File: config.mk
export PLATFORM = asap7
export DESIGN_NAME = ms_pulse_monitor_flat
export DESIGN_NICKNAME = d
export VERILOG_FILES = /design/src/rtl/ms_pulse_monitor_if.sv /design/src/rtl/ms_pulse_monitor.sv /design/src/flat_wrapper.sv
export SDC_FILE = /design/constraint.sdc
export NUM_CORES = 1
export LEC_CHECK = 0
export BUFFER_PORTS_ARGS = -buffer_cell BUFx2_ASAP7_75t_R
export CORE_MARGIN = 1.2
export CORE_UTILIZATION = 58
export CORNER = TC
export DETAILED_ROUTE_END_ITERATION = 12
export PLACE_DENSITY = 0.81
export REMOVE_ABC_BUFFERS = 1
export SETUP_SLACK_MARGIN = 30.0
export SLEW_MARGIN = 20
export SYNTH_ARGS = -nofsm -noshare
export SYNTH_HDL_FRONTEND = slang
export SYNTH_SLANG_ARGS = --single-unit
File: constraint.sdc
# times in ps, capacitances in fF
create_clock -name clk -period 385 [get_ports clk]
set_input_delay 38.5 -clock clk [delete_from_list [all_inputs] [get_ports clk]]
set_output_delay 38.5 -clock clk [all_outputs]
set_load 2 [all_outputs]
File: src/rtl/ms_pulse_monitor_if.sv
// rtl/ms_pulse_monitor_if.sv - pulse input, soft clear and measurement status bundle
interface ms_pulse_monitor_if #(
   parameter int CNT_W = 20
);
   logic             pulse_in;
   logic             clear;
   logic [CNT_W-1:0] period;
   logic             period_valid;
   logic             locked;
   logic             timeout;
   logic [15:0]      ms_count;

   modport master (
      output pulse_in, clear,
      input  period, period_valid, locked, timeout, ms_count
   );

   modport slave (
      input  pulse_in, clear,
      output period, period_valid, locked, timeout, ms_count
   );
endinterface

File: src/rtl/ms_pulse_monitor.sv
// rtl/ms_pulse_monitor.sv - ms pulse train period measurement, lock and timeout checker
module ms_pulse_monitor #(
   parameter int EXPECT = 50000,
   parameter int TOL    = 50,
   parameter int LOCK_N = 4,
   parameter int CNT_W  = 20
) (
   input logic                clk,
   input logic                rst_n,
   ms_pulse_monitor_if.slave  mon
);
   typedef enum logic {WAIT_FIRST = 1'b0, MEASURE = 1'b1} state_t;

   localparam logic [CNT_W-1:0] PER_LO   = CNT_W'(EXPECT - TOL);
   localparam logic [CNT_W-1:0] PER_HI   = CNT_W'(EXPECT + TOL);
   localparam logic [CNT_W-1:0] CNT_LAST = CNT_W'(2 * EXPECT - 1);
   localparam logic [3:0]       RUN_FULL = 4'(LOCK_N);

   state_t           state_q, state_d;
   logic             s1_q, s1_d, s2_q, s2_d, s3_q, s3_d;
   logic [CNT_W-1:0] cnt_q, cnt_d;
   logic [CNT_W-1:0] period_q, period_d;
   logic             period_valid_q, period_valid_d;
   logic [3:0]       run_q, run_d;
   logic             locked_q, locked_d;
   logic             timeout_q, timeout_d;
   logic [15:0]      ms_count_q, ms_count_d;

   logic             rise;
   logic [CNT_W-1:0] period_meas;
   logic             in_tol;

   always_ff @(posedge clk or negedge rst_n) begin
      if (!rst_n) begin
         state_q        <= WAIT_FIRST;
         s1_q           <= 1'b0;
         s2_q           <= 1'b0;
         s3_q           <= 1'b0;
         cnt_q          <= '0;
         period_q       <= '0;
         period_valid_q <= 1'b0;
         run_q          <= 4'd0;
         locked_q       <= 1'b0;
         timeout_q      <= 1'b0;
         ms_count_q     <= 16'd0;
      end else begin
         state_q        <= state_d;
         s1_q           <= s1_d;
         s2_q           <= s2_d;
         s3_q           <= s3_d;
         cnt_q          <= cnt_d;
         period_q       <= period_d;
         period_valid_q <= period_valid_d;
         run_q          <= run_d;
         locked_q       <= locked_d;
         timeout_q      <= timeout_d;
         ms_count_q     <= ms_count_d;
      end
   end

   always_comb begin
      rise        = s2_q & ~s3_q;
      period_meas = cnt_q + CNT_W'(1);
      in_tol      = (period_meas >= PER_LO) && (period_meas <= PER_HI);

      // The synchroniser keeps running through a soft clear so no edge is fabricated afterwards.
      s1_d           = mon.pulse_in;
      s2_d           = s1_q;
      s3_d           = s2_q;
      state_d        = state_q;
      cnt_d          = cnt_q;
      period_d       = period_q;
      period_valid_d = 1'b0;
      run_d          = run_q;
      locked_d       = locked_q;
      timeout_d      = timeout_q;
      ms_count_d     = ms_count_q;

      if (mon.clear) begin
         state_d    = WAIT_FIRST;
         cnt_d      = '0;
         period_d   = '0;
         run_d      = 4'd0;
         locked_d   = 1'b0;
         timeout_d  = 1'b0;
         ms_count_d = 16'd0;
      end else begin
         if (rise) begin
            ms_count_d = ms_count_q + 16'd1;
         end
         unique case (state_q)
            WAIT_FIRST: begin
               cnt_d = '0;
               if (rise) begin
                  state_d = MEASURE;
               end
            end
            MEASURE: begin
               if (rise) begin
                  period_d       = period_meas;
                  period_valid_d = 1'b1;
                  cnt_d          = '0;
                  if (in_tol) begin
                     run_d    = (run_q >= RUN_FULL) ? RUN_FULL : run_q + 4'd1;
                     locked_d = (run_d == RUN_FULL);
                  end else begin
                     run_d    = 4'd0;
                     locked_d = 1'b0;
                  end
               end else if (cnt_q == CNT_LAST) begin
                  // Two nominal periods with no edge: give up and wait for a fresh first pulse.
                  timeout_d = 1'b1;
                  locked_d  = 1'b0;
                  run_d     = 4'd0;
                  cnt_d     = '0;
                  state_d   = WAIT_FIRST;
               end else begin
                  cnt_d = cnt_q + CNT_W'(1);
               end
            end
            default: state_d = WAIT_FIRST;
         endcase
      end
   end

   assign mon.period       = period_q;
   assign mon.period_valid = period_valid_q;
   assign mon.locked       = locked_q;
   assign mon.timeout      = timeout_q;
   assign mon.ms_count     = ms_count_q;
endmodule

File: src/flat_wrapper.sv
// flat-port wrapper written by rule: the top's interface ports become plain ports
module ms_pulse_monitor_flat 
#(
   parameter int EXPECT = 50000,
   parameter int TOL    = 50,
   parameter int LOCK_N = 4,
   parameter int CNT_W  = 20
)
  (clk, rst_n, mon_pulse_in, mon_clear, mon_period, mon_period_valid, mon_locked, mon_timeout, mon_ms_count);
  ms_pulse_monitor_if #(.CNT_W(CNT_W)) mon_i ();
  input logic clk;
  input logic rst_n;
  input wire logic [$bits(mon_i.pulse_in)-1:0] mon_pulse_in;
  input wire logic [$bits(mon_i.clear)-1:0] mon_clear;
  output wire logic [$bits(mon_i.period)-1:0] mon_period;
  output wire logic [$bits(mon_i.period_valid)-1:0] mon_period_valid;
  output wire logic [$bits(mon_i.locked)-1:0] mon_locked;
  output wire logic [$bits(mon_i.timeout)-1:0] mon_timeout;
  output wire logic [$bits(mon_i.ms_count)-1:0] mon_ms_count;
  assign mon_i.pulse_in = mon_pulse_in;
  assign mon_i.clear = mon_clear;
  assign mon_period = mon_i.period;
  assign mon_period_valid = mon_i.period_valid;
  assign mon_locked = mon_i.locked;
  assign mon_timeout = mon_i.timeout;
  assign mon_ms_count = mon_i.ms_count;
  ms_pulse_monitor #(.EXPECT(EXPECT), .TOL(TOL), .LOCK_N(LOCK_N), .CNT_W(CNT_W)) u_core (.clk(clk), .rst_n(rst_n), .mon(mon_i));
endmodule
==> flow_summary_export.csv, run 1 <==
group,metric,value,unit
run_status,outcome,"finished, final reports clean",
cells_and_area,fillers,403,
global_routing,grt_pass1_wl,1.353,mm
global_routing,grt_overflow,0,
route,vias,3242,
logic_synthesis,synthArstFlopShare,1.000,
route,via_per_inst,6.484,
logic_synthesis,ys_seq_area_frac,0.5370,
clock_tree,cts_buffer_depth,2,
route,routed_wl,839,um
worst_setup_path,critPathKind,"reg2reg",
clock_tree,cts-root-buf,"BUFx2",
power,p_per_area,4706,nW/um^2
worst_setup_path,end_kind,"flip-flop",
placement,place_congestion,0.5926,
logic_synthesis,synth_top_area_share,0.5370,
worst_setup_path,crit_required,430,ps
hold_path,hold_class,"in2async",
worst_setup_path,crit_fanout,6,
logic_synthesis,syn_area,45.88,sq um
global_routing,use_m4,0.02441,
route,ant_nets,0,
logic_synthesis,synth_warnings,1,
logic_synthesis,ys.flop_type,"DFFASRHQNx1",
worst_setup_path,r2r_start,"u_core.cnt_q[3]$_DFF_PN0_",
placement,port_buffers,42,
sta,relSlewSlack,0.6082,
floorplan,dieArea,127.6,sq um
power,vdd_drop_max,1.784,mV
global_routing,grt_pass1_vias,2949,
floorplan,die_w,11.29,um
worst_setup_path,reg2reg_slack,33,ps
floorplan,ios,43,
logic_synthesis,postSynthCellCount,296,
global_routing,grt-busiest-layer,"M2",
route,drt_pass1_iterations,4,
sta,finalCritPeriodShare,0.9131,
cells_and_area,fin_util,0.7464,
logic_synthesis,synth_top_cells_by_area,"DFFASRHQNx1 54%, INVx1 4.9%, AND2x2 4.4%, AO32x1 4.1%, XNOR2x2 3.8%",
sta,setup_violations,0,
cells_and_area,diodes,0,
cells_and_area,regArea,24.64,sq um
run,drv_cap,0,
route,drt-initial-drc-count,110,
cells_and_area,final_nets,435,
sta,hold_viol_final,0,
route,drc,0,
global_routing,grt_usage,0.08383,
global_routing,grt_max_degree,39,
sta,skew,5.708,ps
floorplan,initial_utilization,0.6033,
sta,fin_crit,351.6,ps
sta,drv_slew,0,
floorplan,core_area,76.05,sq um
clock_tree,htree_levels,3,
cells_and_area,area_growth,23.71,%
global_routing,m3_usage,0.1625,
sta,max_freq,2.844,GHz
logic_synthesis,post_synth.cell_area_avg,0.1550,sq um
placement,dpl.hpwl,607.6,um
floorplan,die_y,11.29,um
clock_tree,cts.sinks,65,
cells_and_area,layout-drive-gt1-share,0.3303,
cells_and_area,multi_input_comb_area,18.31,sq um
power,p_leak,0.04298,uW
clock_tree,cts_tree,"built",
global_routing,grt_use_m2,0.1905,
worst_setup_path,worstRegToRegCells,8,
logic_synthesis,yosys.area.top_type,"DFFASRHQNx1",
route,drt-wirelength-per-cell,1.678,um
sta,tightest_slew,125.4,ps
floorplan,row_count,32,
logic_synthesis,synth-seq-cells,65,
worst_setup_path,r2r-end,"u_core.mon.locked$_DFFE_PN0P_",
clock_tree,clk_pin_slew,31,ps
sta,tns,0,ps
sta,rsz0062_at_grt,"true",
worst_setup_path,critPathArrivalTime,397,ps
clock_tree,clk_latency,63,ps
clock_tree,cts_made_buffers,9,
worst_setup_path,startpoint_type,"flip-flop",
logic_synthesis,synth_cell_type_count,30,
[synthesized netlist by cell type, types with 5 or more instances]
cell type and instances:
DFFASRHQNx1 65, INVx1 51, AND2x2 23, AND3x1 18, OR3x1 17, AO32x1 16
NOR2x1 12, XNOR2x2 11, NAND2x1 10, OAI21x1 10, OR2x2 9, BUFx2 6
OA21x2 6, XOR2x2 6, OAI22x1 5, OR4x1 5
[metrics by stage]
step | total power, uW | area [sq um] | hold slack (ps) | worst slack (ps) | std cells
global route | 275.9 | 56.76 | 3.145 | 28.17 | 500
floorplan | 128.9 | 48.01 | 17.34 | 6.325 | 352
global placement | 136.6 | 53.90 | 43.96 | 37.07 | 469
CTS | 267.6 | 55.81 | 3.050 | 30.65 | 489
detailed placement | 136.9 | 53.90 | 44.12 | 31.27 | 469
finish | 267.1 | 56.76 | 3.273 | 33.44 | 500
[logic make-up after synthesis]
family	share of synthesized area
buffers and inverters	0.06323
AOI/OAI and AO/OA	0.1141
DFF	0.5370
and+or+nand+nor	0.2215
other	0.0009533
xor gates and xnor gates	0.06323
[final cells by class]
class | count | share of cell area
Timing Repair Buffer | 68 | 0.09273
Sequential cell | 65 | 0.4341
Tie cell | 65 | 0.05009
Multi-Input combinational cell | 171 | 0.3226
Clock buffer | 15 | 0.02697
Inverter | 51 | 0.03930
Tap cell | 64 | 0.03288
Clock inverter | 1 | 0.001284
[worst max-delay path by stage]
stage                                   start                       endpoint  slack (ps)
finish              u_core.cnt_q[3]$_DFF_PN0_  u_core.mon.locked$_DFFE_PN0P_          33
floorplan           u_core.cnt_q[1]$_DFF_PN0_    u_core.run_q[1]$_DFFE_PN0P_           6
global route        u_core.cnt_q[0]$_DFF_PN0_  u_core.mon.locked$_DFFE_PN0P_          28
detailed placement  u_core.cnt_q[4]$_DFF_PN0_    u_core.run_q[1]$_DFFE_PN0P_          31
global placement    u_core.cnt_q[4]$_DFF_PN0_    u_core.run_q[1]$_DFFE_PN0P_          37
CTS                 u_core.cnt_q[4]$_DFF_PN0_  u_core.mon.locked$_DFFE_PN0P_          31
[sequential cells by signal, summed over array words and instances, names as in the netlist]
name and count:
u_core.mon.ms_count 16, u_core.mon.timeout 1, u_core.s3_q 1, u_core.state_q 1, u_core.s1_q 1, u_core.mon.period_valid 1
u_core.s2_q 1, u_core.run_q 2, u_core.mon.period 20, u_core.cnt_q 20, u_core.mon.locked 1
[per-layer routing]
metal | part of all wire | routed length (um)
M2 | 0.36 | 304
M6 | 0 | 0
M3 | 0.49 | 414
M7 | 0 | 0
M4 | 0.10 | 87
M5 | 0.038 | 32
[where the power goes]
part / leakage [uW] / switching [uW] / internal, uW
Sequential: 0.00926 / 0.914 / 111
Combinational: 0.0319 / 16.6 / 5.25
Clock: 0.00185 / 67.1 / 66.0
[cell usage in the layout (no fill, tap or decap), drive strengths merged, types with 12 or more instances in the layout]
cell type and instances:
INV 52, AND3 18, OR3 17, NOR2 12
AND2 24, TIEHI 65, DFFASRHQN 65, BUF 83
AO32 16, XNOR2 12
[critical path, stage by stage (launching register included)]
cell         delay [ps]
DFFASRHQNx1          67
OR5x1                61
BUFx3                32
OAI21x1              19
AO22x1               28
AND4x1               32
AND5x2               46
AND3x1               26
OA22x2               22
[timing repair]
item	4_1_cts	5_1_grt
setup buffers	0	10
gates resized for setup	1	0
hold endpoints to repair	30	1
hold buffers	4	1
pin swaps	2	11
endpoints found under the setup margin	3	3
No activity file was read; power rests on OpenSTA's default activity.
==> run 2, diff against run 1 <==
--- a/config.mk
+++ b/config.mk
@@ -5,11 +5,11 @@
 export SDC_FILE = /design/constraint.sdc
 export NUM_CORES = 1
 export LEC_CHECK = 0
-export BUFFER_PORTS_ARGS = -buffer_cell BUFx2_ASAP7_75t_R
-export CORE_MARGIN = 1.2
-export CORE_UTILIZATION = 58
+export CAP_MARGIN = 15
+export CORE_UTILIZATION = 63
 export CORNER = TC
 export DETAILED_ROUTE_END_ITERATION = 12
+export DONT_BUFFER_PORTS = 1
 export PLACE_DENSITY = 0.81
 export REMOVE_ABC_BUFFERS = 1
 export SETUP_SLACK_MARGIN = 30.0
==> run 2 against run 1 <==
Worst setup slack worse by 1.0 ps. Power shrank 0.19%. Sequential cell count is the same. Routed wire length down 5.1%. Register-to-register slack barely moved. Count of clock-buffer cells in the layout fell by 2. Clock skew grew 0.71 ps. Hold slack better by 6.9 ps. First-iteration DRC count shrank 25%. Largest power group unchanged.
==> flow_summary_export.csv, run 2 (synthesized netlist as in run 1, its figures left out) <==
group,metric,value,unit
floorplan,core_area,70.96,sq um
sta,tightest_slew,116.6,ps
worst_setup_path,crit_fanout,5,
sta,drv_slew,0,
power,vdd_drop_max,1.616,mV
route,ant_nets,0,
placement,port_buffers,0,
cells_and_area,layout-drive-gt1-share,0.2670,
clock_tree,htree_levels,3,
hold_path,hold_class,"in2reg",
floorplan,row_count,31,
run,drv_cap,0,
worst_setup_path,crit_chain,"OR5x1 > OR3x1 > OR3x1 > XNOR2x2 > AND5x2 > AND4x1 > AO21x2",
worst_setup_path,cp_slowest_cell,"DFFASRHQNx1",
clock_tree,cts.sinks,65,
worst_setup_path,r2r-end,"u_core.run_q[1]$_DFFE_PN0P_",
route,drt-initial-drc-count,83,
worst_setup_path,crit_required,429,ps
floorplan,initial_utilization,0.6466,
worst_setup_path,crit_path_max_incr_delay,67,ps
clock_tree,clk_pin_slew,33,ps
floorplan,dieArea,111.0,sq um
sta,finalCritPeriodShare,0.9158,
sta,max_freq,2.836,GHz
placement,place_congestion,0.5484,
sta,relSlewSlack,0.6356,
worst_setup_path,reg2reg_slack,32,ps
clock_tree,cts_made_buffers,9,
worst_setup_path,cp-endpoint,"u_core.run_q[1]$_DFFE_PN0P_",
global_routing,grt_pass1_vias,2754,
global_routing,grt_overflow,0,
sta,tns,0,ps
clock_tree,cts-root-buf,"BUFx2",
power,p_per_area,4946,nW/um^2
global_routing,grt_usage,0.09212,
worst_setup_path,worstRegToRegCells,7,
worst_setup_path,path_buf_inv,0,
sta,setup_violations,0,
route,vias,3064,
placement,dpl.hpwl,558,um
sta,hold_viol_final,0,
worst_setup_path,startpoint,"u_core.cnt_q[0]$_DFF_PN0_",
sta,skew,6.415,ps
cells_and_area,area_growth,17.48,%
global_routing,grt_max_degree,59,
route,routed_wl,796,um
clock_tree,cts_tree,"built",
power,p_int,178.1,uW
run_status,outcome,"finished, final reports clean",
clock_tree,clk_latency,63,ps
cells_and_area,mostFrequentLayoutCells,"65 x DFFASRHQNx1, 65 x TIEHIx1, 51 x INVx1",
worst_setup_path,r2r_start,"u_core.cnt_q[0]$_DFF_PN0_",
power,p_leak,0.03781,uW
worst_setup_path,crit_top_cell,"OR3x1",
sta,fin_crit,352.6,ps
worst_setup_path,critPathTopFamily,"simple AND/OR/NAND/NOR gates",
route,drc,0,
sta,whs,10.22,ps
power,seqPwrFrac,0.420,
power,switching_share,0.3320,
floorplan,ios,43,
worst_setup_path,critPathArrivalTime,397,ps
floorplan,die_y,10.53,um
route,drt_pass1_iterations,3,
worst_setup_path,startpoint_type,"flip-flop",
clock_tree,cts_buffer_depth,2,
cells_and_area,final_nets,396,
worst_setup_path,end_kind,"flip-flop",
power,pwr-share-clk,0.498,
worst_setup_path,critPathKind,"reg2reg",
power,p_sw,88.52,uW
power,p_comb_frac,0.082,
floorplan,die_w,10.53,um
global_routing,grt_pass1_wl,1.311,mm
cells_and_area,diodes,0,
route,drt-wirelength-per-cell,1.734,um
route,via_per_inst,6.675,
worst_setup_path,worstSetupPathDepth,7,
sta,rsz0062_at_grt,"true",
-- run 2: worst min path at each step --
stage,startpoint,endpoint,slack [ps],depth (start not counted)
after detailed placement,rst_n,u_core.mon.period[10]$_DFFE_PN0P_,19,0
after global routing,mon_clear,u_core.state_q$_DFF_PN0_,5,3
after CTS,mon_pulse_in,u_core.s1_q$_DFF_PN0_,2,3
after global placement,rst_n,u_core.mon.period[10]$_DFFE_PN0P_,19,0
after floorplan,rst_n,u_core.cnt_q[0]$_DFF_PN0_,17,0
final,mon_clear,u_core.state_q$_DFF_PN0_,10,3
-- run 2: final cells by class --
type	count	area, sq um
Sequential cell	65	24.64
Multi-Input combinational cell	171	18.33
Fill cell	356	17.06
Tie cell	65	2.843
Timing Repair Buffer	29	2.479
Inverter	51	2.231
Tap cell	62	1.808
Clock buffer	13	1.341
Clock inverter	3	0.2333
-- run 2: per-layer routing --
metal | track usage | routed length [um]
M2 | 0.2186 | 281
M3 | 0.1780 | 391
M4 | 0.02645 | 93
M5 | 0.03098 | 30
M6 | 0 | 0
M7 | 0 | 0
-- run 2: what timing repair did --
item                                   4_1_cts  5_1_grt
endpoints found under the hold margin       79        1
hold buffers                                10        1
setup buffers                                2        6
setup endpoints to repair                    3        3
pin swaps                                    1       10
-- run 2: worst reg2reg max path: stages, from the launching register on --
cell and delay, ps:
DFFASRHQNx1 67, OR5x1 62, OR3x1 42, OR3x1 39
XNOR2x2 34, AND5x2 43, AND4x1 32, AO21x2 17
-- run 2: power by group through the flow --
stage / registers, uW / clock network (uW) / logic, uW
global placement: 116 / 0 / 15.2
CTS: 112 / 134 / 21.5
detailed placement: 116 / 0 / 15.4
floorplan: 116 / 0 / 12.5
finish: 112 / 133 / 21.8
global route: 112 / 141 / 23.3
-- run 2: stage by stage --
step                      instances  utilization  total power (uW)  area [sq um]  worst slack (ps)
after detailed placement        424       0.7144             131.5         50.69             23.17
final                           459       0.7596             266.6         53.90             32.40
after CTS                       452       0.7512             267.2         53.30             31.97
after global routing            459       0.7596             276.3         53.90             25.05
after floorplan                 352            -             128.9         48.01             6.325
after global placement          424       0.7144             131.3         50.69             29.55
==> run 3, diff against run 2 <==
--- a/config.mk
+++ b/config.mk
@@ -6,11 +6,13 @@
 export NUM_CORES = 1
 export LEC_CHECK = 0
 export CAP_MARGIN = 15
-export CORE_UTILIZATION = 63
+export CELL_PAD_IN_SITES_DETAIL_PLACEMENT = 1
+export CELL_PAD_IN_SITES_GLOBAL_PLACEMENT = 2
+export CORE_UTILIZATION = 43
 export CORNER = TC
 export DETAILED_ROUTE_END_ITERATION = 12
 export DONT_BUFFER_PORTS = 1
-export PLACE_DENSITY = 0.81
+export PLACE_DENSITY_LB_ADDON = 0.2
 export REMOVE_ABC_BUFFERS = 1
 export SETUP_SLACK_MARGIN = 30.0
 export SLEW_MARGIN = 20
==> run 3 against run 2 <==
Clock skew decreased by 0.11 ps. Critical endpoint unchanged. Maximum frequency down 0.27%. Power increased by 6.8%. Non-clock buffer count up 5. First-iteration DRC count shrank 6.0%.
==> flow_summary_export.csv, run 3 (synthesized netlist as in run 1, its figures left out) <==
group,metric,value,unit
worst_setup_path,r2r_start,"u_core.cnt_q[1]$_DFF_PN0_",
global_routing,grt_max_degree,37,
sta,tightest_slew,135.5,ps
power,p_per_area,5183,nW/um^2
route,drc,0,
run_status,outcome,"finished, final reports clean",
sta,max_freq,2.828,GHz
floorplan,core_area,102.5,sq um
route,via_per_inst,6.502,
sta,hold_viol_final,0,
cells_and_area,final_nets,401,
floorplan,initial_utilization,0.4477,
cells_and_area,diodes,0,
worst_setup_path,critPathTopFamily,"simple AND/OR/NAND/NOR gates",
clock_tree,cts-root-buf,"BUFx2",
clock_tree,cts_tree,"built",
worst_setup_path,crit_fanout,5,
hold_path,hold_class,"in2async",
worst_setup_path,critPathArrivalTime,399,ps
placement,dpl.hpwl,647.9,um
worst_setup_path,startpoint,"u_core.cnt_q[1]$_DFF_PN0_",
floorplan,die_w,12.33,um
worst_setup_path,worstRegToRegCells,7,
clock_tree,cts_made_buffers,9,
route,ant_nets,0,
power,p_leak,0.03911,uW
worst_setup_path,reg2reg_slack,31,ps
sta,relSlewSlack,0.5765,
cells_and_area,area_growth,19.73,%
worst_setup_path,worstSetupPathDepth,7,
global_routing,grt_pass1_wl,1.458,mm
sta,whs,6.970,ps
sta,skew,6.308,ps
run,drv_cap,0,
worst_setup_path,crit_required,430,ps
sta,rsz0062_at_grt,"true",
route,drt-initial-drc-count,78,
floorplan,row_count,37,
cells_and_area,mostFrequentLayoutCells,"65 x DFFASRHQNx1, 65 x TIEHIx1, 51 x INVx1",
route,routed_wl,927,um
sta,tns,0,ps
route,drt-wirelength-per-cell,1.947,um
worst_setup_path,startpoint_type,"flip-flop",
clock_tree,clk_pin_slew,33,ps
clock_tree,cts.sinks,65,
worst_setup_path,crit_path_max_incr_delay,65,ps
sta,drv_slew,0,
floorplan,die_y,12.33,um
clock_tree,htree_levels,3,
worst_setup_path,critPathKind,"reg2reg",
route,vias,3095,
global_routing,grt_pass1_vias,2905,
global_routing,grt_usage,0.07718,
global_routing,grt_overflow,0,
cells_and_area,final_cell_count_no_fill,476,
clock_tree,clk_latency,62,ps
sta,finalCritPeriodShare,0.9183,
placement,place_congestion,0.5897,
worst_setup_path,cp_slowest_cell,"DFFASRHQNx1",
floorplan,dieArea,152.0,sq um
worst_setup_path,end_kind,"flip-flop",
placement,placed_cells,437,
sta,setup_violations,0,
cells_and_area,fin_util,0.5360,
worst_setup_path,crit_chain,"OR5x1 > OR3x2 > OR4x1 > OAI22x1 > AND5x2 > AND4x1 > AO21x2",
sta,fin_crit,353.6,ps
floorplan,ios,43,
route,drt_pass1_iterations,3,
placement,port_buffers,0,
clock_tree,cts_buffer_depth,2,
power,vdd_drop_max,2.198,mV
cells_and_area,layout-drive-gt1-share,0.2736,
worst_setup_path,path_buf_inv,0,
-- run 3: cell count changes in the layout (fill, tap and decap cells not counted) --
cell and delta:
BUFx3 +5, OR5x2 -1, BUFx8 +4, OR5x1 +1, BUFx10 -1, INVx4 -1
INVx3 -2
-- run 3: what timing repair did --
action / in CTS / in global routing
setup buffers: 1 / 11
hold endpoints to repair: 79 / 1
pin swaps: 1 / 14
hold buffers: 10 / 1
endpoints found under the setup margin: 3 / 3
-- run 3: final timing paths --
path                                                     to
worst min-delay path             u_core.cnt_q[16]$_DFF_PN0_
worst max register to register  u_core.run_q[1]$_DFFE_PN0P_
max in group asynchronous         u_core.cnt_q[2]$_DFF_PN0_
worst min register to register        u_core.s2_q$_DFF_PN0_
worst max-delay path            u_core.run_q[1]$_DFFE_PN0P_
min in group clk                   u_core.state_q$_DFF_PN0_
-- run 3: metal layers --
metal  routed length [um]  part of all wire  track usage
M2                    358              0.39       0.1675
M7                      0                 0            0
M4                     71             0.077      0.02407
M6                      0                 0            0
M5                     33             0.036      0.03062
M3                    464              0.50       0.1576
-- run 3: cell type report --
cell class                 count  area, sq um
timing repair buffer          34        2.916
fill                         708        47.56
clock buffer                  16        1.837
tap                           74        2.158
multi-input combinational    171        18.31
inverter                      51        2.231
tie                           65        2.843
sequential                    65        24.64
-- run 3: worst register-to-register path, stage by stage, from the launching register on --
cell,delay (ps)
DFFASRHQNx1,65
OR5x1,62
OR3x2,46
OR4x1,46
OAI22x1,17
AND5x2,47
AND4x1,35
AO21x2,19
-- run 3: power breakdown --
part | total (uW) | switching, uW | internal [uW]
clock network | 150 | 68.3 | 81.9
logic | 22.3 | 16.7 | 5.55
registers | 112 | 0.977 | 111
-- run 3: per-stage QoR --
step / power, uW / area, sq um / setup slack, ps
floorplan: 128.9 / 48.01 / 6.325
global placement: 132.0 / 51.13 / 35.11
detailed placement: 132.1 / 51.13 / 25.29
CTS: 287.0 / 53.90 / 28.09
global route: 295.4 / 54.94 / 24.75
finish: 284.7 / 54.94 / 31.44
